The PDK used here is ASAP7 with modified .lib files: the timing, capacitance and power values were changed, while the .lef, .gds and wire RC files are unchanged. All results below are for the modified .lib, and differ from what the original PDK gives.

===== config.mk =====
export PLATFORM = asap7
export DESIGN_NAME = fir_codec_seq
export DESIGN_NICKNAME = d
export VERILOG_FILES = /design/src/rtl/fir_codec_seq.sv
export SDC_FILE = /design/constraint.sdc
export NUM_CORES = 1
export LEC_CHECK = 0
export ABC_AREA = 0
export BC_NLDM_LIB_FILES = /design/modified/asap7sc7p5t_AO_RVT_FF_nldm_211120.lib /design/modified/asap7sc7p5t_INVBUF_RVT_FF_nldm_220122.lib /design/modified/asap7sc7p5t_OA_RVT_FF_nldm_211120.lib /design/modified/asap7sc7p5t_SIMPLE_RVT_FF_nldm_211120.lib /design/modified/asap7sc7p5t_SEQ_RVT_FF_nldm_220123.lib
export BUFFER_PORTS_ARGS = -buffer_cell BUFx2_ASAP7_75t_R
export CAP_MARGIN = 10
export CORE_UTILIZATION = 52
export CORNER = BC
export DETAILED_ROUTE_END_ITERATION = 10
export GPL_TIMING_DRIVEN = 0
export PLACE_DENSITY = 0.82
export SETUP_SLACK_MARGIN = 30.0
export SLEW_MARGIN = 0
export SYNTH_ARGS = -nofsm -noshare
export SYNTH_HDL_FRONTEND = slang
export SYNTH_SLANG_ARGS = --single-unit

===== constraint.sdc =====
# times in ps, capacitances in fF
create_clock -name clk -period 285 [get_ports clk]
set_input_delay 57 -clock clk [delete_from_list [all_inputs] [get_ports clk]]
set_output_delay 57 -clock clk [all_outputs]
set_load 1 [all_outputs]

===== src/rtl/fir_codec_seq.sv =====
// fir_codec_seq: sequences one stereo frame at a time between the codec sample
// FIFOs and a pair of external FIR filters, with bypass, enable gate and a
// wrapping frame counter. The filter latency is a parameter (FILT_LAT, 1..15).
// Optional macro FIR_CLIP_COUNT_EN adds a saturating clip_cnt output counting
// filtered frames whose result hits either full-scale code.
module fir_codec_seq #(
  parameter int unsigned DW       = 24,
  parameter int unsigned FILT_LAT = 1,
  parameter int unsigned CNT_W    = 16
) (
  input  logic             clk,
  input  logic             reset,
  input  logic             enable,
  input  logic             bypass,
  input  logic             read_ready,
  input  logic [DW-1:0]    readdata_left,
  input  logic [DW-1:0]    readdata_right,
  output logic             read,
  input  logic             write_ready,
  output logic [DW-1:0]    writedata_left,
  output logic [DW-1:0]    writedata_right,
  output logic             write,
  output logic             filt_en,
  output logic [DW-1:0]    filt_in_left,
  output logic [DW-1:0]    filt_in_right,
  input  logic [DW-1:0]    filt_out_left,
  input  logic [DW-1:0]    filt_out_right,
  output logic             busy,
  output logic [CNT_W-1:0] frame_cnt
`ifdef FIR_CLIP_COUNT_EN
  ,
  output logic [15:0]      clip_cnt
`endif
);

  localparam int unsigned LAT_W = 4;

  typedef enum logic [2:0] {
    IDLE    = 3'd0,
    CAPTURE = 3'd1,
    FILTER  = 3'd2,
    WAIT_WR = 3'd3,
    WRITE   = 3'd4
  } state_t;

  state_t            state;
  logic [LAT_W-1:0]  lat_cnt;
  logic              byp_q;

`ifdef FIR_CLIP_COUNT_EN
  localparam logic [DW-1:0] POS_FS = {1'b0, {(DW-1){1'b1}}};
  localparam logic [DW-1:0] NEG_FS = {1'b1, {(DW-1){1'b0}}};

  logic clip_hit;

  // Full-scale detect on the filter result about to be captured
  always_comb begin
    clip_hit = 1'b0;
    if ((filt_out_left == POS_FS) || (filt_out_left == NEG_FS) ||
        (filt_out_right == POS_FS) || (filt_out_right == NEG_FS)) begin
      clip_hit = 1'b1;
    end
  end
`endif

  // Frame sequencer: state, strobes and datapath registers
  always_ff @(posedge clk) begin
    if (reset) begin
      state           <= IDLE;
      lat_cnt         <= '0;
      byp_q           <= 1'b0;
      read            <= 1'b0;
      write           <= 1'b0;
      filt_en         <= 1'b0;
      busy            <= 1'b0;
      frame_cnt       <= '0;
      filt_in_left    <= '0;
      filt_in_right   <= '0;
      writedata_left  <= '0;
      writedata_right <= '0;
`ifdef FIR_CLIP_COUNT_EN
      clip_cnt        <= '0;
`endif
    end else begin
      // Strobes are single-cycle; only the transition into their state sets them
      read    <= 1'b0;
      write   <= 1'b0;
      filt_en <= 1'b0;
      case (state)
        IDLE: begin
          if (enable && read_ready) begin
            state         <= CAPTURE;
            filt_in_left  <= readdata_left;
            filt_in_right <= readdata_right;
            byp_q         <= bypass;
            read          <= 1'b1;
            busy          <= 1'b1;
          end
        end
        CAPTURE: begin
          if (byp_q) begin
            state           <= WAIT_WR;
            writedata_left  <= filt_in_left;
            writedata_right <= filt_in_right;
          end else begin
            state   <= FILTER;
            lat_cnt <= LAT_W'(FILT_LAT);
            filt_en <= 1'b1;
          end
        end
        FILTER: begin
          // Counts FILT_LAT down to 0, so FILTER spans FILT_LAT+1 cycles
          if (lat_cnt == '0) begin
            state           <= WAIT_WR;
            writedata_left  <= filt_out_left;
            writedata_right <= filt_out_right;
`ifdef FIR_CLIP_COUNT_EN
            if (clip_hit && (clip_cnt != 16'hFFFF)) begin
              clip_cnt <= clip_cnt + 16'd1;
            end
`endif
          end else begin
            lat_cnt <= lat_cnt - LAT_W'(1);
          end
        end
        WAIT_WR: begin
          if (write_ready) begin
            state <= WRITE;
            write <= 1'b1;
          end
        end
        WRITE: begin
          state     <= IDLE;
          busy      <= 1'b0;
          frame_cnt <= frame_cnt + CNT_W'(1);
        end
        default: begin
          state <= IDLE;
          busy  <= 1'b0;
        end
      endcase
    end
  end

endmodule


===== asap7_excerpts/config.mk =====
# From asap7/config.mk (excerpt)
# The design's config.mk overrides what is set with ?=.
export DONT_USE_CELLS          = *x1p*_ASAP7* *xp*_ASAP7*
export DONT_USE_CELLS          += SDF* ICG*
export IO_PLACER_H             ?= M4
export IO_PLACER_V             ?= M5
export MIN_ROUTING_LAYER       ?= M2
export MIN_CLK_ROUTING_LAYER   ?= M4
export MAX_ROUTING_LAYER       ?= M7

===== asap7_excerpts/tech.lef =====
# From asap7/lef/asap7_tech_1x_201209.lef (excerpt)
LAYER M1
  TYPE ROUTING ;
  DIRECTION VERTICAL ;
  PITCH 0.036 ;
  WIDTH 0.018 ;
END M1
LAYER M2
  TYPE ROUTING ;
  DIRECTION HORIZONTAL ;
  WIDTH 0.018 ;
  PITCH 0.045 0.036 ;
END M2
LAYER M3
  TYPE ROUTING ;
  DIRECTION VERTICAL ;
  PITCH 0.036 ;
  WIDTH 0.018 ;
END M3
LAYER M4
  TYPE ROUTING ;
  DIRECTION HORIZONTAL ;
  PITCH 0.048 ;
  WIDTH 0.024 ;
END M4
LAYER M5
  TYPE ROUTING ;
  DIRECTION VERTICAL ;
  PITCH 0.048 ;
  WIDTH 0.024 ;
END M5
LAYER M6
  TYPE ROUTING ;
  DIRECTION HORIZONTAL ;
  PITCH 0.064 ;
  WIDTH 0.032 ;
END M6
LAYER M7
  TYPE ROUTING ;
  DIRECTION VERTICAL ;
  PITCH 0.064 ;
  WIDTH 0.032 ;
  TYPE ROUTING ;
  DIRECTION VERTICAL ;
END M7
# From asap7/lef/asap7sc7p5t_28_R_1x_220121a.lef (excerpt)
SITE asap7sc7p5t
  CLASS CORE ;
  SIZE 0.054 BY 0.270 ;
END asap7sc7p5t

===== asap7_excerpts/setRC.tcl =====
# From asap7/setRC.tcl (excerpt)
# Resistance in kohm and capacitance in fF, per um of wire. Final timing uses extracted values instead.
set_layer_rc -layer M2 -resistance 4.62311E-02 -capacitance 1.84542E-01
set_layer_rc -layer M3 -resistance 3.63251E-02 -capacitance 1.53955E-01
set_layer_rc -layer M4 -resistance 2.03083E-02 -capacitance 1.89434E-01
set_layer_rc -layer M5 -resistance 1.93005E-02 -capacitance 1.71593E-01
set_layer_rc -layer M6 -resistance 1.18619E-02 -capacitance 1.76146E-01
set_layer_rc -layer M7 -resistance 1.25311E-02 -capacitance 1.47030E-01
set_wire_rc -signal -resistance 3.23151E-02 -capacitance 1.73323E-01
set_wire_rc -clock -resistance 5.13971E-02 -capacitance 1.44549E-01

===== asap7_excerpts/modified/cells.lib =====
/* Modified .lib (not the original ASAP7 values) */
/* Excerpt of the modified library that the flow read. Cells: for some kinds of gate, the type with
   the most total area after synthesis (run 1). It also covers part of the worst setup path after
   synthesis (run 1). Delay tables are given for some arcs of that path, cut to the rows and columns
   near its slews and loads. Of an arc's conditions, only those that set its delay on the path are
   kept. Further tables are examples, with their first few index points only. Units and nominal
   conditions, the same in each file, are given once. Everything else is left out. */
/* /design/modified/asap7sc7p5t_AO_RVT_FF_nldm_211120.lib (modified) */
library (asap7sc7p5t_AO_RVT_FF_nldm_211120) {
  delay_model : table_lookup;
  capacitive_load_unit (1,ff);
  leakage_power_unit : "1pW";
  time_unit : "1ps";
  voltage_unit : "1V";
  nom_voltage : 0.77;
  lu_table_template (delay_template_7x7_x1) {
    variable_1 : input_net_transition;
    variable_2 : total_output_net_capacitance;
  }
  power_lut_template (power_template_7x7_x1) {
    variable_1 : input_transition_time;
    variable_2 : total_output_net_capacitance;
  }
  cell (AO21x1_ASAP7_75t_R) {
    area : 0.08748;
    leakage_power () {
      value : 109.08;
    }
    pin (Y) {
      direction : output;
      function : "(A1 * A2) + (B)";
      timing () {
        related_pin : "A1";
        timing_sense : positive_unate;
        timing_type : combinational;
        cell_rise (delay_template_7x7_x1) {
          index_1 ("5, 10");
          index_2 ("0.72, 1.44");
          values ( \
            "13.6591, 16.1789", \
            "14.6317, 17.1556" \
          );
        }
      }
      internal_power () {
        related_pin : "B";
        when : "(!A1 * !A2)";
        rise_power (power_template_7x7_x1) {
          index_1 ("5, 10, 20");
          index_2 ("0.72, 1.44");
          values ( \
            "0.160686, 0.168246", \
            "0.152971, 0.159191", \
            "0.148453, 0.154092" \
          );
        }
      }
    }
    pin (A1) {
      direction : input;
      capacitance : 0.589008;
    }
    pin (A2) {
      direction : input;
      capacitance : 0.602464;
    }
    pin (B) {
      direction : input;
      capacitance : 0.60274;
    }
  }
}
/* /design/modified/asap7sc7p5t_INVBUF_RVT_FF_nldm_220122.lib (modified) */
library (asap7sc7p5t_INVBUF_RVT_FF_nldm_211120) {
  lu_table_template (delay_template_7x7_x1) {
    variable_1 : input_net_transition;
    variable_2 : total_output_net_capacitance;
  }
  cell (BUFx2_ASAP7_75t_R) {
    area : 0.0729;
    leakage_power () {
      value : 130.468;
    }
    pin (Y) {
      direction : output;
      function : "A";
      timing () {
        related_pin : "A";
        timing_sense : positive_unate;
        timing_type : combinational;
        cell_rise (delay_template_7x7_x1) {
          index_1 ("10, 20, 40");
          index_2 ("5.76, 11.52, 23.04");
          values ( \
            "27.8526, 38.2491, 58.685", \
            "31.4812, 41.8762, 62.3266", \
            "36.5695, 47.0637, 67.5231" \
          );
        }
      }
    }
    pin (A) {
      direction : input;
      capacitance : 0.698221;
    }
  }
  cell (BUFx4f_ASAP7_75t_R) {
    area : 0.11664;
    pin (Y) {
      direction : output;
      function : "A";
      timing () {
        related_pin : "A";
        timing_sense : positive_unate;
        timing_type : combinational;
        cell_rise (delay_template_7x7_x1) {
          index_1 ("20, 40");
          index_2 ("5.76, 11.52");
          values ( \
            "25.2121, 30.7013", \
            "30.036, 35.6469" \
          );
        }
      }
    }
    pin (A) {
      direction : input;
      capacitance : 1.31884;
    }
  }
  cell (INVx1_ASAP7_75t_R) {
    area : 0.04374;
    leakage_power () {
      value : 65.2324;
    }
    pin (Y) {
      direction : output;
      function : "!A";
    }
    pin (A) {
      direction : input;
      capacitance : 0.60167;
    }
  }
  cell (INVx2_ASAP7_75t_R) {
    area : 0.05832;
    pin (Y) {
      direction : output;
      function : "!A";
      timing () {
        related_pin : "A";
        timing_sense : negative_unate;
        timing_type : combinational;
        cell_rise (delay_template_7x7_x1) {
          index_1 ("40, 80");
          index_2 ("1.44, 2.88, 5.76");
          values ( \
            "12.2954, 16.7452, 23.6993", \
            "16.5116, 22.5839, 31.8451" \
          );
        }
      }
    }
    pin (A) {
      direction : input;
      capacitance : 1.162;
    }
  }
}
/* /design/modified/asap7sc7p5t_OA_RVT_FF_nldm_211120.lib (modified) */
library (asap7sc7p5t_OA_RVT_FF_nldm_211120) {
  lu_table_template (delay_template_7x7_x1) {
    variable_1 : input_net_transition;
    variable_2 : total_output_net_capacitance;
  }
  power_lut_template (power_template_7x7_x1) {
    variable_1 : input_transition_time;
    variable_2 : total_output_net_capacitance;
  }
  cell (OA211x2_ASAP7_75t_R) {
    area : 0.11664;
    leakage_power () {
      value : 168.101;
    }
    pin (Y) {
      direction : output;
      function : "(A1 * B * C) + (A2 * B * C)";
      timing () {
        related_pin : "B";
        timing_sense : positive_unate;
        timing_type : combinational;
        when : "(A1 * !A2 * C)";
        cell_rise (delay_template_7x7_x1) {
          index_1 ("5, 10");
          index_2 ("1.44, 2.88");
          values ( \
            "26.3806, 30.1739", \
            "27.7262, 31.5183" \
          );
        }
      }
      internal_power () {
        related_pin : "C";
        when : "(!A1 * A2 * B)";
        rise_power (power_template_7x7_x1) {
          index_1 ("5, 10, 20");
          index_2 ("1.44, 2.88, 5.76");
          values ( \
            "0.275733, 0.282941, 0.294036", \
            "0.273176, 0.28014, 0.29133", \
            "0.270002, 0.275886, 0.279317" \
          );
        }
      }
    }
    pin (A1) {
      direction : input;
      capacitance : 0.654811;
    }
    pin (A2) {
      direction : input;
      capacitance : 0.690207;
    }
    pin (B) {
      direction : input;
      capacitance : 0.528791;
    }
    pin (C) {
      direction : input;
      capacitance : 0.541186;
    }
  }
}
/* /design/modified/asap7sc7p5t_SIMPLE_RVT_FF_nldm_211120.lib (modified) */
library (asap7sc7p5t_SIMPLE_RVT_FF_nldm_250407) {
  lu_table_template (delay_template_7x7) {
    variable_1 : input_net_transition;
    variable_2 : total_output_net_capacitance;
  }
  cell (AND3x1_ASAP7_75t_R) {
    area : 0.08748;
    cell_leakage_power : 145.085;
    leakage_power () {
      value : 145.085;
    }
    pin (Y) {
      direction : output;
      function : "(A * B * C)";
    }
    pin (A) {
      direction : input;
      capacitance : 0.692521;
    }
    pin (B) {
      direction : input;
      capacitance : 0.649194;
    }
    pin (C) {
      direction : input;
      capacitance : 0.684142;
    }
  }
  cell (AND4x2_ASAP7_75t_R) {
    area : 0.11664;
    pin (Y) {
      direction : output;
      function : "(A * B * C * D)";
      timing () {
        related_pin : "C";
        timing_sense : positive_unate;
        timing_type : combinational;
        cell_rise (delay_template_7x7) {
          index_1 ("20, 40");
          index_2 ("2.88, 5.76");
          values ( \
            "31.4812, 36.802", \
            "34.1187, 39.4937" \
          );
        }
      }
    }
    pin (A) {
      direction : input;
      capacitance : 0.696259;
    }
    pin (B) {
      direction : input;
      capacitance : 0.650461;
    }
    pin (C) {
      direction : input;
      capacitance : 0.648049;
    }
    pin (D) {
      direction : input;
      capacitance : 0.666844;
    }
  }
  cell (NAND2x2_ASAP7_75t_R) {
    area : 0.1458;
    cell_leakage_power : 295.015;
    leakage_power () {
      value : 295.015;
    }
    pin (Y) {
      direction : output;
      function : "(!A) + (!B)";
      timing () {
        related_pin : "A";
        timing_sense : negative_unate;
        timing_type : combinational;
        cell_rise (delay_template_7x7) {
          index_1 ("5, 10, 20");
          index_2 ("1.44, 2.88");
          values ( \
            "9.24268, 11.6638", \
            "11.2183, 13.6542", \
            "14.6702, 17.5859" \
          );
        }
      }
    }
    pin (A) {
      direction : input;
      capacitance : 2.37197;
    }
    pin (B) {
      direction : input;
      capacitance : 2.51059;
    }
  }
  cell (NOR2x1_ASAP7_75t_R) {
    area : 0.08748;
    cell_leakage_power : 66.5157;
    leakage_power () {
      value : 66.5157;
    }
    pin (Y) {
      direction : output;
      function : "(!A * !B)";
      timing () {
        related_pin : "A";
        timing_sense : negative_unate;
        timing_type : combinational;
        cell_rise (delay_template_7x7) {
          index_1 ("5, 10, 20");
          index_2 ("0.72, 1.44");
          values ( \
            "9.19834, 11.7593", \
            "10.8506, 13.4933", \
            "12.9791, 16.13" \
          );
        }
      }
    }
    pin (A) {
      direction : input;
      capacitance : 1.31822;
    }
    pin (B) {
      direction : input;
      capacitance : 1.33607;
    }
  }
  cell (OR3x1_ASAP7_75t_R) {
    area : 0.08748;
    cell_leakage_power : 150.71;
    leakage_power () {
      value : 150.71;
    }
    pin (Y) {
      direction : output;
      function : "(A) + (B) + (C)";
      timing () {
        related_pin : "B";
        timing_sense : positive_unate;
        timing_type : combinational;
        cell_rise (delay_template_7x7) {
          index_1 ("20, 40");
          index_2 ("0.72, 1.44");
          values ( \
            "14.3684, 16.5332", \
            "17.1823, 19.3407" \
          );
        }
      }
    }
    pin (A) {
      direction : input;
      capacitance : 0.634084;
    }
    pin (B) {
      direction : input;
      capacitance : 0.594791;
    }
    pin (C) {
      direction : input;
      capacitance : 0.62688;
    }
  }
  cell (XNOR2x2_ASAP7_75t_R) {
    area : 0.16038;
    cell_leakage_power : 262.421;
    leakage_power () {
      value : 262.421;
    }
    pin (Y) {
      direction : output;
      function : "(A * B) + (!A * !B)";
      timing () {
        related_pin : "A";
        timing_sense : non_unate;
        timing_type : combinational;
        cell_rise (delay_template_7x7) {
          index_1 ("5, 10");
          index_2 ("1.44, 2.88");
          values ( \
            "25.5044, 28.2933", \
            "26.9256, 29.7211" \
          );
        }
      }
    }
    pin (A) {
      direction : input;
      capacitance : 0.898259;
    }
    pin (B) {
      direction : input;
      capacitance : 0.841902;
    }
  }
}
/* /design/modified/asap7sc7p5t_SEQ_RVT_FF_nldm_220123.lib (modified) */
library (asap7sc7p5t_SEQ_RVT_FF_nldm_220123) {
  lu_table_template (delay_template_7x7) {
    variable_1 : input_net_transition;
    variable_2 : total_output_net_capacitance;
  }
  power_lut_template (passive_power_template_7x1) {
    variable_1 : input_transition_time;
  }
  cell (DFFHQNx1_ASAP7_75t_R) {
    area : 0.2916;
    leakage_power () {
      value : 195.907;
    }
    pin (QN) {
      direction : output;
      function : "IQN";
      timing () {
        related_pin : "CLK";
        timing_sense : non_unate;
        timing_type : rising_edge;
        cell_fall (delay_template_7x7) {
          index_1 ("5, 10, 20");
          index_2 ("5.76, 11.52");
          values ( \
            "70.0914, 90.6323", \
            "72.2161, 92.7365", \
            "75.9869, 96.5494" \
          );
        }
      }
    }
    pin (CLK) {
      direction : input;
      capacitance : 0.490689;
      internal_power () {
        when : "(!D * !QN)";
        fall_power (passive_power_template_7x1) {
          index_1 ("5, 10, 20");
          values ( \
            "0.70804, 0.702325, 0.697238" \
          );
        }
      }
    }
    pin (D) {
      direction : input;
      capacitance : 0.584069;
    }
    ff (IQN,IQNN) {
      clocked_on : "CLK";
      next_state : "!D";
    }
  }
}

# results with the modified .lib
; ---- Cells and area after synthesis (run 1), for the excerpt's cell types
[synth_cells_by_type]
columns = cell_type, count, area_um2
row1 = DFFHQNx1, 124, 36.158
row2 = OA211x2, 99, 11.547
row3 = AO21x1, 101, 8.835
row4 = INVx1, 123, 5.380
row5 = AND3x1, 58, 5.074
row6 = OR3x1, 56, 4.899
row7 = BUFx2, 47, 3.426
row8 = NOR2x1, 5, 0.437
row9 = XNOR2x2, 2, 0.321
row10 = NAND2x2, 2, 0.292
row11 = BUFx4f, 2, 0.233
row12 = AND4x2, 1, 0.117
row13 = INVx2, 2, 0.117
row14 = types not in the excerpt (25), 70, 9.010
row15 = total, 692, 85.847

; ---- Cell delays on the worst setup path before layout (run 1)
; Ideal clock, no wire load.
[synth_path_start]
kind = reg2reg
launch_clock_arrival_ps = 0.0
[synth_path_arcs]
columns = cell_type, pins, edge_in_out, input_slew_ps, fanout, load_cap_fF, arc_delay_ps
row1 = DFFHQNx1, CLK -> QN, rise -> fall, 0.0, 7, 7.18, 73.0
row2 = INVx2, A -> Y, fall -> rise, 62.2, 6, 3.47, 21.7
row3 = AND4x2, C -> Y, rise -> rise, 26.6, 4, 5.18, 36.6
row4 = BUFx4f, A -> Y, rise -> rise, 23.6, 10, 6.06, 26.4
row5 = BUFx2, A -> Y, rise -> rise, 16.9, 10, 5.83, 30.5
row6 = OR3x1, B -> Y, rise -> rise, 27.2, 1, 0.53, 14.8
row7 = OA211x2, B -> Y, rise -> rise, 6.4, 1, 0.58, 24.5
[synth_path_end]
arrival_ps = 227.5
required_ps = 263.7
setup_slack_ps = 36.2

# results with the modified .lib
==> results of run 1 <==
[per-layer routing]
metal	GRT usage	wire (um)	vias to the layer above
M7	0	0	-
M3	0.2370	1077	635
M1	-	-	2999
M2	0.2763	814	3968
M5	0.05669	155	0
M6	0	0	0
M4	0.03860	265	153
[registers in the layout, summed over array words and instances (netlist names)]
register / flops
filt_in_right: 24
byp_q: 1
filt_in_left: 24
write: 1
read: 1
frame_cnt: 16
filt_en: 1
state: 3
busy: 1
writedata_right: 24
writedata_left: 24
lat_cnt: 4
[cell usage in the layout (no fill, tap or decap), types with 7 or more instances in the layout]
cell type / instances
AND3x1: 58
AO21x1: 101
BUFx10: 16
BUFx2: 312
BUFx3: 23
BUFx6f: 15
DFFHQNx1: 120
INVx1: 122
OA211x2: 99
OAI21x1: 7
OR3x1: 55
OR4x1: 8
[report_power, final]
group	leakage [uW]	internal (uW)	switching (uW)	total [uW]
sequential	0.0266	768	24.7	793
clock	0.00714	457	284	742
combinational	0.0928	400	314	715
total	0.126	1630	623	2250
[repair_timing]
action,CTS,global route
setup endpoints to repair,39,27
hold endpoints to repair,52,1
hold buffers,51,1
resized for setup,7,5
setup buffers,8,6
gates cloned,0,0
[worst max-delay path: cells and delay by family (launching register included)]
family	cells	cell delay, ps
AND/OR/NAND/NOR	3	97
flip-flops	1	61
buffers and inverters	2	55
AO/OA/AOI/OAI	1	36
[worst max-delay path by stage]
| stage | cells past startpoint | to | from |
|---|---|---|---|
| final | 6 | frame_cnt[13]$_SDFFE_PP0P_ | frame_cnt[7]$_SDFFE_PP0P_ |
| after global routing | 6 | frame_cnt[13]$_SDFFE_PP0P_ | frame_cnt[7]$_SDFFE_PP0P_ |
| after CTS | 2 | frame_cnt[2] | frame_cnt[2]$_SDFFE_PP0P_ |
| after detailed placement | 6 | writedata_left[16]$_SDFFE_PP0P_ | state[0]$_SDFFE_PP0P_ |
| after global placement | 6 | writedata_left[16]$_SDFFE_PP0P_ | state[0]$_SDFFE_PP0P_ |
| after floorplan | 6 | writedata_left[0]$_SDFFE_PP0P_ | state[0]$_SDFFE_PP0P_ |
[kinds of logic after synthesis]
group	after synthesis	share of synthesized area
buffers and inverters	188	0.1284
xor gates and xnor gates	3	0.005605
and+or+nand+nor	158	0.1731
DFF	124	0.4212
AOI/OAI and AO/OA	219	0.2717
[final cells by class]
| class | count | share of cell area |
|---|---|---|
| Clock inverter | 6 | 0.004322 |
| Sequential cell | 124 | 0.3157 |
| Buffer | 63 | 0.04881 |
| Inverter | 125 | 0.04818 |
| Multi-Input combinational cell | 380 | 0.3372 |
| Clock buffer | 26 | 0.04004 |
| Tap cell | 94 | 0.02390 |
| Timing Repair Buffer | 283 | 0.1818 |
[metrics by stage]
stage                     power [uW]  utilization  area, sq um  hold WS (ps)  cells
after global routing            2305       0.7063        114.7         3.618   1101
after CTS                       2249       0.7020        114.0         2.102   1094
final                           2249       0.7063        114.7         7.802   1101
after global placement          1502       0.6429        104.4         48.66   1003
after floorplan                 1335            -        85.85         47.16    692
after detailed placement        1507       0.6429        104.4         49.97   1003
==> run metrics, run 1 <==
status=completed; CTS Root Cell=BUFx4; final worst-path cycle share=0.8872; fraction of registers with async set/reset=0; antenna diode count=0; dpl ws=around 18 ps; TritonCTS Buffers=17; largest stage delay on the critical path=61 ps; Total Die Area=between 200 and 250 sq um; Layout Nets=1096; GRT Overall Usage=0.1241; H-tree levels=4; Post-Syn Area=roughly 86 sq um; Final Hold Fails=0; Most used DFF post-synth=DFFHQNx1; CTS max path bufs=2; Initial Utilization=0.5286; CP endpoint kind=register; Critical Path Fanout Max=6; RSZ-0062 raised after global routing=true; area leader, netlist=DFFHQNx1; Startpoint Class=register; worst min path class=input port to register; Worst-Margin Slew=~78 ps; commonest cells in the netlist=124 x DFFHQNx1, 123 x INVx1, 101 x AO21x1; worst reg2reg startpoint=frame_cnt[7]$_SDFFE_PP0P_; vias post-DR=about 7800; # fillers=roughly 850; CTS clk-pin slew, worst paths=about 16 ps; clk sink count=about 120; global placement routability congestion=around 0.6; register area share after synthesis=0.4212; Synth top area share=0.4212; reg-to-reg slack, setup=roughly 32 ps; Area growth syn-to-layout=33.61%; Pre-antenna DRT Iters=4; die outline width=roughly 15 um; Post-Route Skew=approximately 5.6 ps; post-synthesis cell type count=38; vias in the first global route=7113; Synth area leaders=DFFHQNx1 42%, OA211x2 13%, AO21x1 10%; CP max stage cell=DFFHQNx2; worst-skew pair later-pin latency=90 ps; final worst slack=between 30 and 40 ps; total of max-cap violations=0; WL final=between 2000 and 2500 um; Die Ht=between 10 and 15 um; min-delay src=reset; CORE AREA=between 150 and 200 sq um; share of layout cells above drive strength 1=0.5074; WP data required=~370 ps; R2R depth=6; area of the multi-input gates=38.68 sq um; Seq. cell area=36.22 sq um; IO Count=between 200 and 250; Remaining DRCs=0; WHS Endpoint=lat_cnt[1]$_SDFFE_PP0P_; synthesis-stage register bit count=124; syn_nets=just under 800; Fmax=just under 4 GHz; reg-to-reg endpoint=frame_cnt[13]$_SDFFE_PP0P_; Synth warnings=1; num rows=47; Routed wire per std cell=roughly 2.1 um; Data arrival, critical path=340 ps; Final min period=between 200 and 300 ps; dpl hpwl=around 1700 um; crit path cell chain=BUFx3 -> OR4x1 -> OR5x1 -> BUFx3 -> OR4x1 -> OA211x2; setup tns final=0 ps; 1st-iter DRT viols=about 260; global-route wire length before repair=around 3500 um; slew margin rel.=0.7576; largest net degree at the start of global routing=17; Vias/cell=between 7 and 8; Hold Path Depth=4; Final Max Slew Viols=0; Crit Path Category=register to register; CTS tree=done; peak supply drop=~6000 uV; Leak=approximately 0.13 uW; Syn Area/Cell=0.1241 sq um; grt total ovfl=0; final setup vio count=0; Routed Antenna Nets=0; most frequent cell after synthesis=DFFHQNx1; Port Buf Inserts=217; pwr dens=between 15000 and 20000 mW/mm^2; Cells after Synth=between 600 and 700
(Power assumes the default switching activity.)
==> inputs of run 2 (changes only) <==
==> constraint.sdc (replaced) <==
# times in ps, capacitances in fF
create_clock -name clk -period 243 [get_ports clk]
set_input_delay 48.6 -clock clk [delete_from_list [all_inputs] [get_ports clk]]
set_output_delay 48.6 -clock clk [all_outputs]
set_load 1 [all_outputs]
# results with the modified .lib
==> run 2 against run 1 <==
Compared with the run above:
- the flow now finishes with violations (negative setup slack)
- sequential power rose by 18%
- die area stayed put
- critical path depth is the same
- clock power up 11%
- largest cell class is now buffers
==> run metrics, run 2 (synthesis results as in run 1) <==
# fillers=approximately 660; Initial Utilization=0.5286; routing usage on M4=0.04513; Layout Nets=between 1000 and 1500; commonest non-fill, non-tap cell in the layout=BUFx2; Pre-antenna DRT Iters=5; area of the multi-input gates=around 40 sq um; pwr dens=about 21000 mW/mm^2; TritonCTS Buffers=17; Total Die Area=220.5 sq um; Startpoint Class=register; global-route wire length before repair=just under 4000 um; Final min period=246.3 ps; Final Hold Fails=0; vias in the first global route=7809; Routed wire per std cell=2.241 um; Routed Antenna Nets=0; die outline width=~15 um; total of max-cap violations=0; CTS Root Cell=BUFx4; final worst slack=-3.269 ps; WP data required=around 320 ps; worst-skew pair later-pin latency=~92 ps; M2 Usage GRT=0.2880; GR Util M3=0.2777; largest net degree at the start of global routing=17; reg-to-reg slack, setup=-3 ps; Crit Path Category=register to register; share of layout cells above drive strength 1=0.6192; Seq. cell area=approximately 36 sq um; CORE AREA=approximately 160 sq um; dpl ws=-11.38 ps; H-tree levels=4; Critical Path Fanout Max=6; WL final=2776 um; Leak=0.1609 uW; grt total ovfl=0; RSZ-0062 raised after global routing=true; peak supply drop=~7100 uV; failing checks=negative setup slack; global placement routability congestion=~0.6; final setup vio count=2; final worst-path cycle share=1.013; Vias/cell=between 7 and 8; clk sink count=approximately 120; CTS clk-pin slew, worst paths=approximately 15 ps; worst min path class=input port to register; vias post-DR=between 8000 and 9000; Fmax=4.061 GHz; num rows=47; antenna diode count=0; Final Max Slew Viols=0; busiest grt layer=M2; CTS tree=done; Worst-Margin Slew=84.54 ps; Data arrival, critical path=between 300 and 400 ps; Post-Route Skew=between 5 and 6 ps; status=finished, violations left; Util after Layout=0.8163; 1st-iter DRT viols=215; dpl hpwl=about 1700 um; Remaining DRCs=0; slew margin rel.=0.7358; Port Buf Inserts=~220; Die Ht=~15 um; commonest cells after routing, fill and taps aside=227 x BUFx2, 198 x BUFx3, 120 x DFFHQNx1; CP endpoint kind=register; GRT Overall Usage=0.1376; Area growth syn-to-layout=54.43%; IO Count=~220; CTS max path bufs=2
run 2: cell type report:
type | count | area share
buffer | 63 | 0.05862
clock buffer | 19 | 0.02760
clock inverter | 13 | 0.008248
inverter | 125 | 0.04839
multi-input combinational | 381 | 0.2939
sequential | 124 | 0.2732
tap | 94 | 0.02068
timing repair buffer | 420 | 0.2694
run 2: path summary, 6_finish.rpt:
path                           startpoint                 endpoint  cells after the start
hold reg to reg   lat_cnt[3]$_SDFFE_PP0P_  lat_cnt[3]$_SDFFE_PP0P_                      1
setup / recovery    state[0]$_SDFFE_PP0P_  lat_cnt[1]$_SDFFE_PP0P_                      6
hold / removal                 read_ready    state[0]$_SDFFE_PP0P_                      4
setup reg to reg    state[0]$_SDFFE_PP0P_  lat_cnt[1]$_SDFFE_PP0P_                      6
run 2: stage by stage:
stage	cell area, sq um	power [uW]	TNS (ps)	std cells	hold WS [ps]
3_5_place_dp	105.0	1774	-390.3	1003	49.23
6_report	132.6	2839	-6.376	1239	5.128
5_1_grt	132.6	2892	-80.24	1239	2.052
3_3_place_gp	105.0	1769	-395.6	1003	48.72
2_1_floorplan	86.44	1574	0	692	47.16
4_1_cts	127.5	2764	-13.02	1189	0.01078
run 2: what timing repair did:
item / 4_1_cts / 5_1_grt
hold buffers: 86 / 15
endpoints found under the setup margin: 225 / 230
gates resized for setup: 250 / 29
cloned: 15 / 2
hold endpoints to repair: 54 / 15
setup buffers: 53 / 33
pin swaps: 30 / 31
run 2: report_power, final:
part | internal [uW] | switching (uW)
clock network | 465 | 358
registers | 900 | 35.1
logic | 645 | 435
run 2: routing by layer:
layer / routed length [um] / vias to the layer above / part of all wire
M7: 0 / - / 0
M6: 0 / 0 / 0
M5: 167 / 0 / 0.060
M4: 329 / 174 / 0.12
M3: 1382 / 816 / 0.50
M2: 896 / 4575 / 0.32
M1: - / 3277 / -
run 2: critical path, stage by stage (launching register included):
cell and delay, ps:
DFFHQNx2 76, INVx3 13, BUFx6f 21, OR3x2 40, BUFx6f 30, OA33x2 37
OAI21x1 9
==> inputs of run 3 (changes only) <==
--- a/config.mk
+++ b/config.mk
@@ -9,10 +9,11 @@
 export BC_NLDM_LIB_FILES = /design/modified/asap7sc7p5t_AO_RVT_FF_nldm_211120.lib /design/modified/asap7sc7p5t_INVBUF_RVT_FF_nldm_220122.lib /design/modified/asap7sc7p5t_OA_RVT_FF_nldm_211120.lib /design/modified/asap7sc7p5t_SIMPLE_RVT_FF_nldm_211120.lib /design/modified/asap7sc7p5t_SEQ_RVT_FF_nldm_220123.lib
 export BUFFER_PORTS_ARGS = -buffer_cell BUFx2_ASAP7_75t_R
 export CAP_MARGIN = 10
+export CORE_ASPECT_RATIO = 1.1
 export CORE_UTILIZATION = 52
 export CORNER = BC
+export CTS_CLUSTER_DIAMETER = 15
 export DETAILED_ROUTE_END_ITERATION = 10
-export GPL_TIMING_DRIVEN = 0
 export PLACE_DENSITY = 0.82
 export SETUP_SLACK_MARGIN = 30.0
 export SLEW_MARGIN = 0
# results with the modified .lib
==> run 3 against run 2 <==
Compared with the run above:
- the flow still finishes with violations (negative setup slack)
- clock skew rose by 0.076 ps
- register-to-register slack got worse by 8 ps
- die area barely moved
- via count rose by 2.9%
- global-route usage rose by 1.5 points
- first-iteration DRC count rose by 19%
- largest cell class unchanged
- largest power group unchanged
==> run metrics, run 3 (synthesis results as in run 1) <==
DR WL M4=between 400 and 500 um; pwr dens=21550 mW/mm^2; Highest Signal Layer=M5; final setup vio count=roughly 90; # fillers=a little under 600; slew margin rel.=0.7741; Die Ht=between 15 and 20 um; WHS Endpoint=filt_in_left[22]$_SDFFE_PP0P_; worst-skew pair later-pin latency=about 91 ps; dpl hpwl=1552 um; final worst-path cycle share=1.045; worst min path class=input port to register; Total Die Area=around 220 sq um; min-delay src=readdata_left[22]; Leak=0.1640 uW; failing checks=negative setup slack; clk sink count=124; CTS Root Cell=BUFx4; antenna diode count=0; num rows=49; Final Max Slew Viols=0; WP data required=321 ps; Startpoint Class=register; Initial Utilization=0.5317; IO Count=around 220; total of max-cap violations=0; Post-Route Skew=5.591 ps; worst reg2reg startpoint=state[1]$_SDFFE_PP0P_; R2R depth=6; Final min period=roughly 250 ps; largest net degree at the start of global routing=39; Util after Layout=0.8261; CTS tree=done; commonest non-fill, non-tap cell in the layout=BUFx3; grt total ovfl=0; Port Buf Inserts=around 220; area of the multi-input gates=between 30 and 40 sq um; reg-to-reg slack, setup=-11 ps; Pre-antenna DRT Iters=4; Routed wire per std cell=~2.5 um; GRT Overall Usage=0.1527; Crit Path Category=register to register; commonest cells after routing, fill and taps aside=205 x BUFx3, 199 x BUFx2, 120 x DFFHQNx1; CORE AREA=between 150 and 200 sq um; CTS max path bufs=2; CTS clk-pin slew, worst paths=roughly 16 ps; Remaining DRCs=0; TritonCTS Buffers=17; Layout Nets=around 1200; dpl ws=-1.827 ps; wire length on M2=between 800 and 900 um; vias post-DR=9096; M3 Wirelength=1568 um; 1st-iter DRT viols=between 200 and 300; reg-to-reg endpoint=filt_in_right[10]$_SDFFE_PP0P_; share of layout cells above drive strength 1=0.6208; global-route wire length before repair=roughly 4300 um; Final Hold Fails=0; CP endpoint kind=register; H-tree levels=4; final worst slack=-10.82 ps; RSZ-0062 raised after global routing=true; Hold Path Depth=3; Routed Antenna Nets=0; Worst-Margin Slew=72.27 ps; Data arrival, critical path=332 ps; WL final=between 3000 and 4000 um; Vias/cell=about 7.4; peak supply drop=a little over 7000 uV; setup tns final=-325.5 ps; Area growth syn-to-layout=55.37%; Critical Path Fanout Max=11; global placement routability congestion=roughly 0.57; status=finished, violations left; die outline width=roughly 14 um; vias in the first global route=between 8000 and 9000; Fmax=about 3.9 GHz; Seq. cell area=roughly 36 sq um
## run 3: cell types whose count changed in the layout (fill, tap and decap cells not counted), sizes merged
cell and delta:
BUF -7, INV -4, OR3 -1, OR4 +1
## run 3: worst max-delay path by stage
| stage | startpoint | endpoint | cells after the start |
|---|---|---|---|
| floorplan | state[0]$_SDFFE_PP0P_ | writedata_left[0]$_SDFFE_PP0P_ | 6 |
| global placement | state[0]$_SDFFE_PP0P_ | writedata_right[22]$_SDFFE_PP0P_ | 5 |
| detailed placement | state[0]$_SDFFE_PP0P_ | writedata_left[19]$_SDFFE_PP0P_ | 5 |
| CTS | frame_cnt[5]$_SDFFE_PP0P_ | frame_cnt[5] | 3 |
| global route | frame_cnt[1]$_SDFFE_PP0P_ | frame_cnt[1] | 3 |
| finish | state[1]$_SDFFE_PP0P_ | filt_in_right[10]$_SDFFE_PP0P_ | 6 |
## run 3: cell type report
type                            instances  share of cell area
Inverter                              125             0.04985
Clock inverter                          9            0.003826
Clock buffer                           23             0.03137
Sequential cell                       124              0.2715
Tap cell                               98             0.02143
Timing Repair Buffer                  472              0.3295
Multi-Input combinational cell        381              0.2925
## run 3: per-layer routing
layer	up-vias	global-route usage
M5	0	0.05613
M7	-	0
M4	150	0.04705
M1	3256	-
M3	1028	0.3269
M2	4662	0.3105
M6	0	0
## run 3: where the power goes
part,internal (uW),leakage [uW],switching [uW]
sequential,901,0.0266,37.8
combinational,660,0.131,452
clock,496,0.00644,327
total,2060,0.164,817
## run 3: critical path: stages (launching register included)
cell and delay (ps):
DFFHQNx2 70, BUFx3 28, AND2x4 16, AND3x4 23, NAND2x2 33, BUFx6f 32, OA211x2 31
## run 3: repair_timing
action,CTS,global route
gates cloned,32,1
endpoints found under the hold margin,55,18
setup buffers,53,36
gates resized for setup,279,23
hold buffers,77,18
setup endpoints to repair,225,234
pin swaps,27,21
## run 3: metrics by stage
stage          std cells  hold slack [ps]  power [uW]  area (sq um)
3_3_place_gp         983            48.63        1749         103.7
5_1_grt             1232          0.08847        2926         133.4
2_1_floorplan        692            47.16        1574         86.44
4_1_cts             1177          0.04336        2796         128.2
3_5_place_dp         983            49.23        1754         103.7
6_report            1232            2.876        2874         133.4
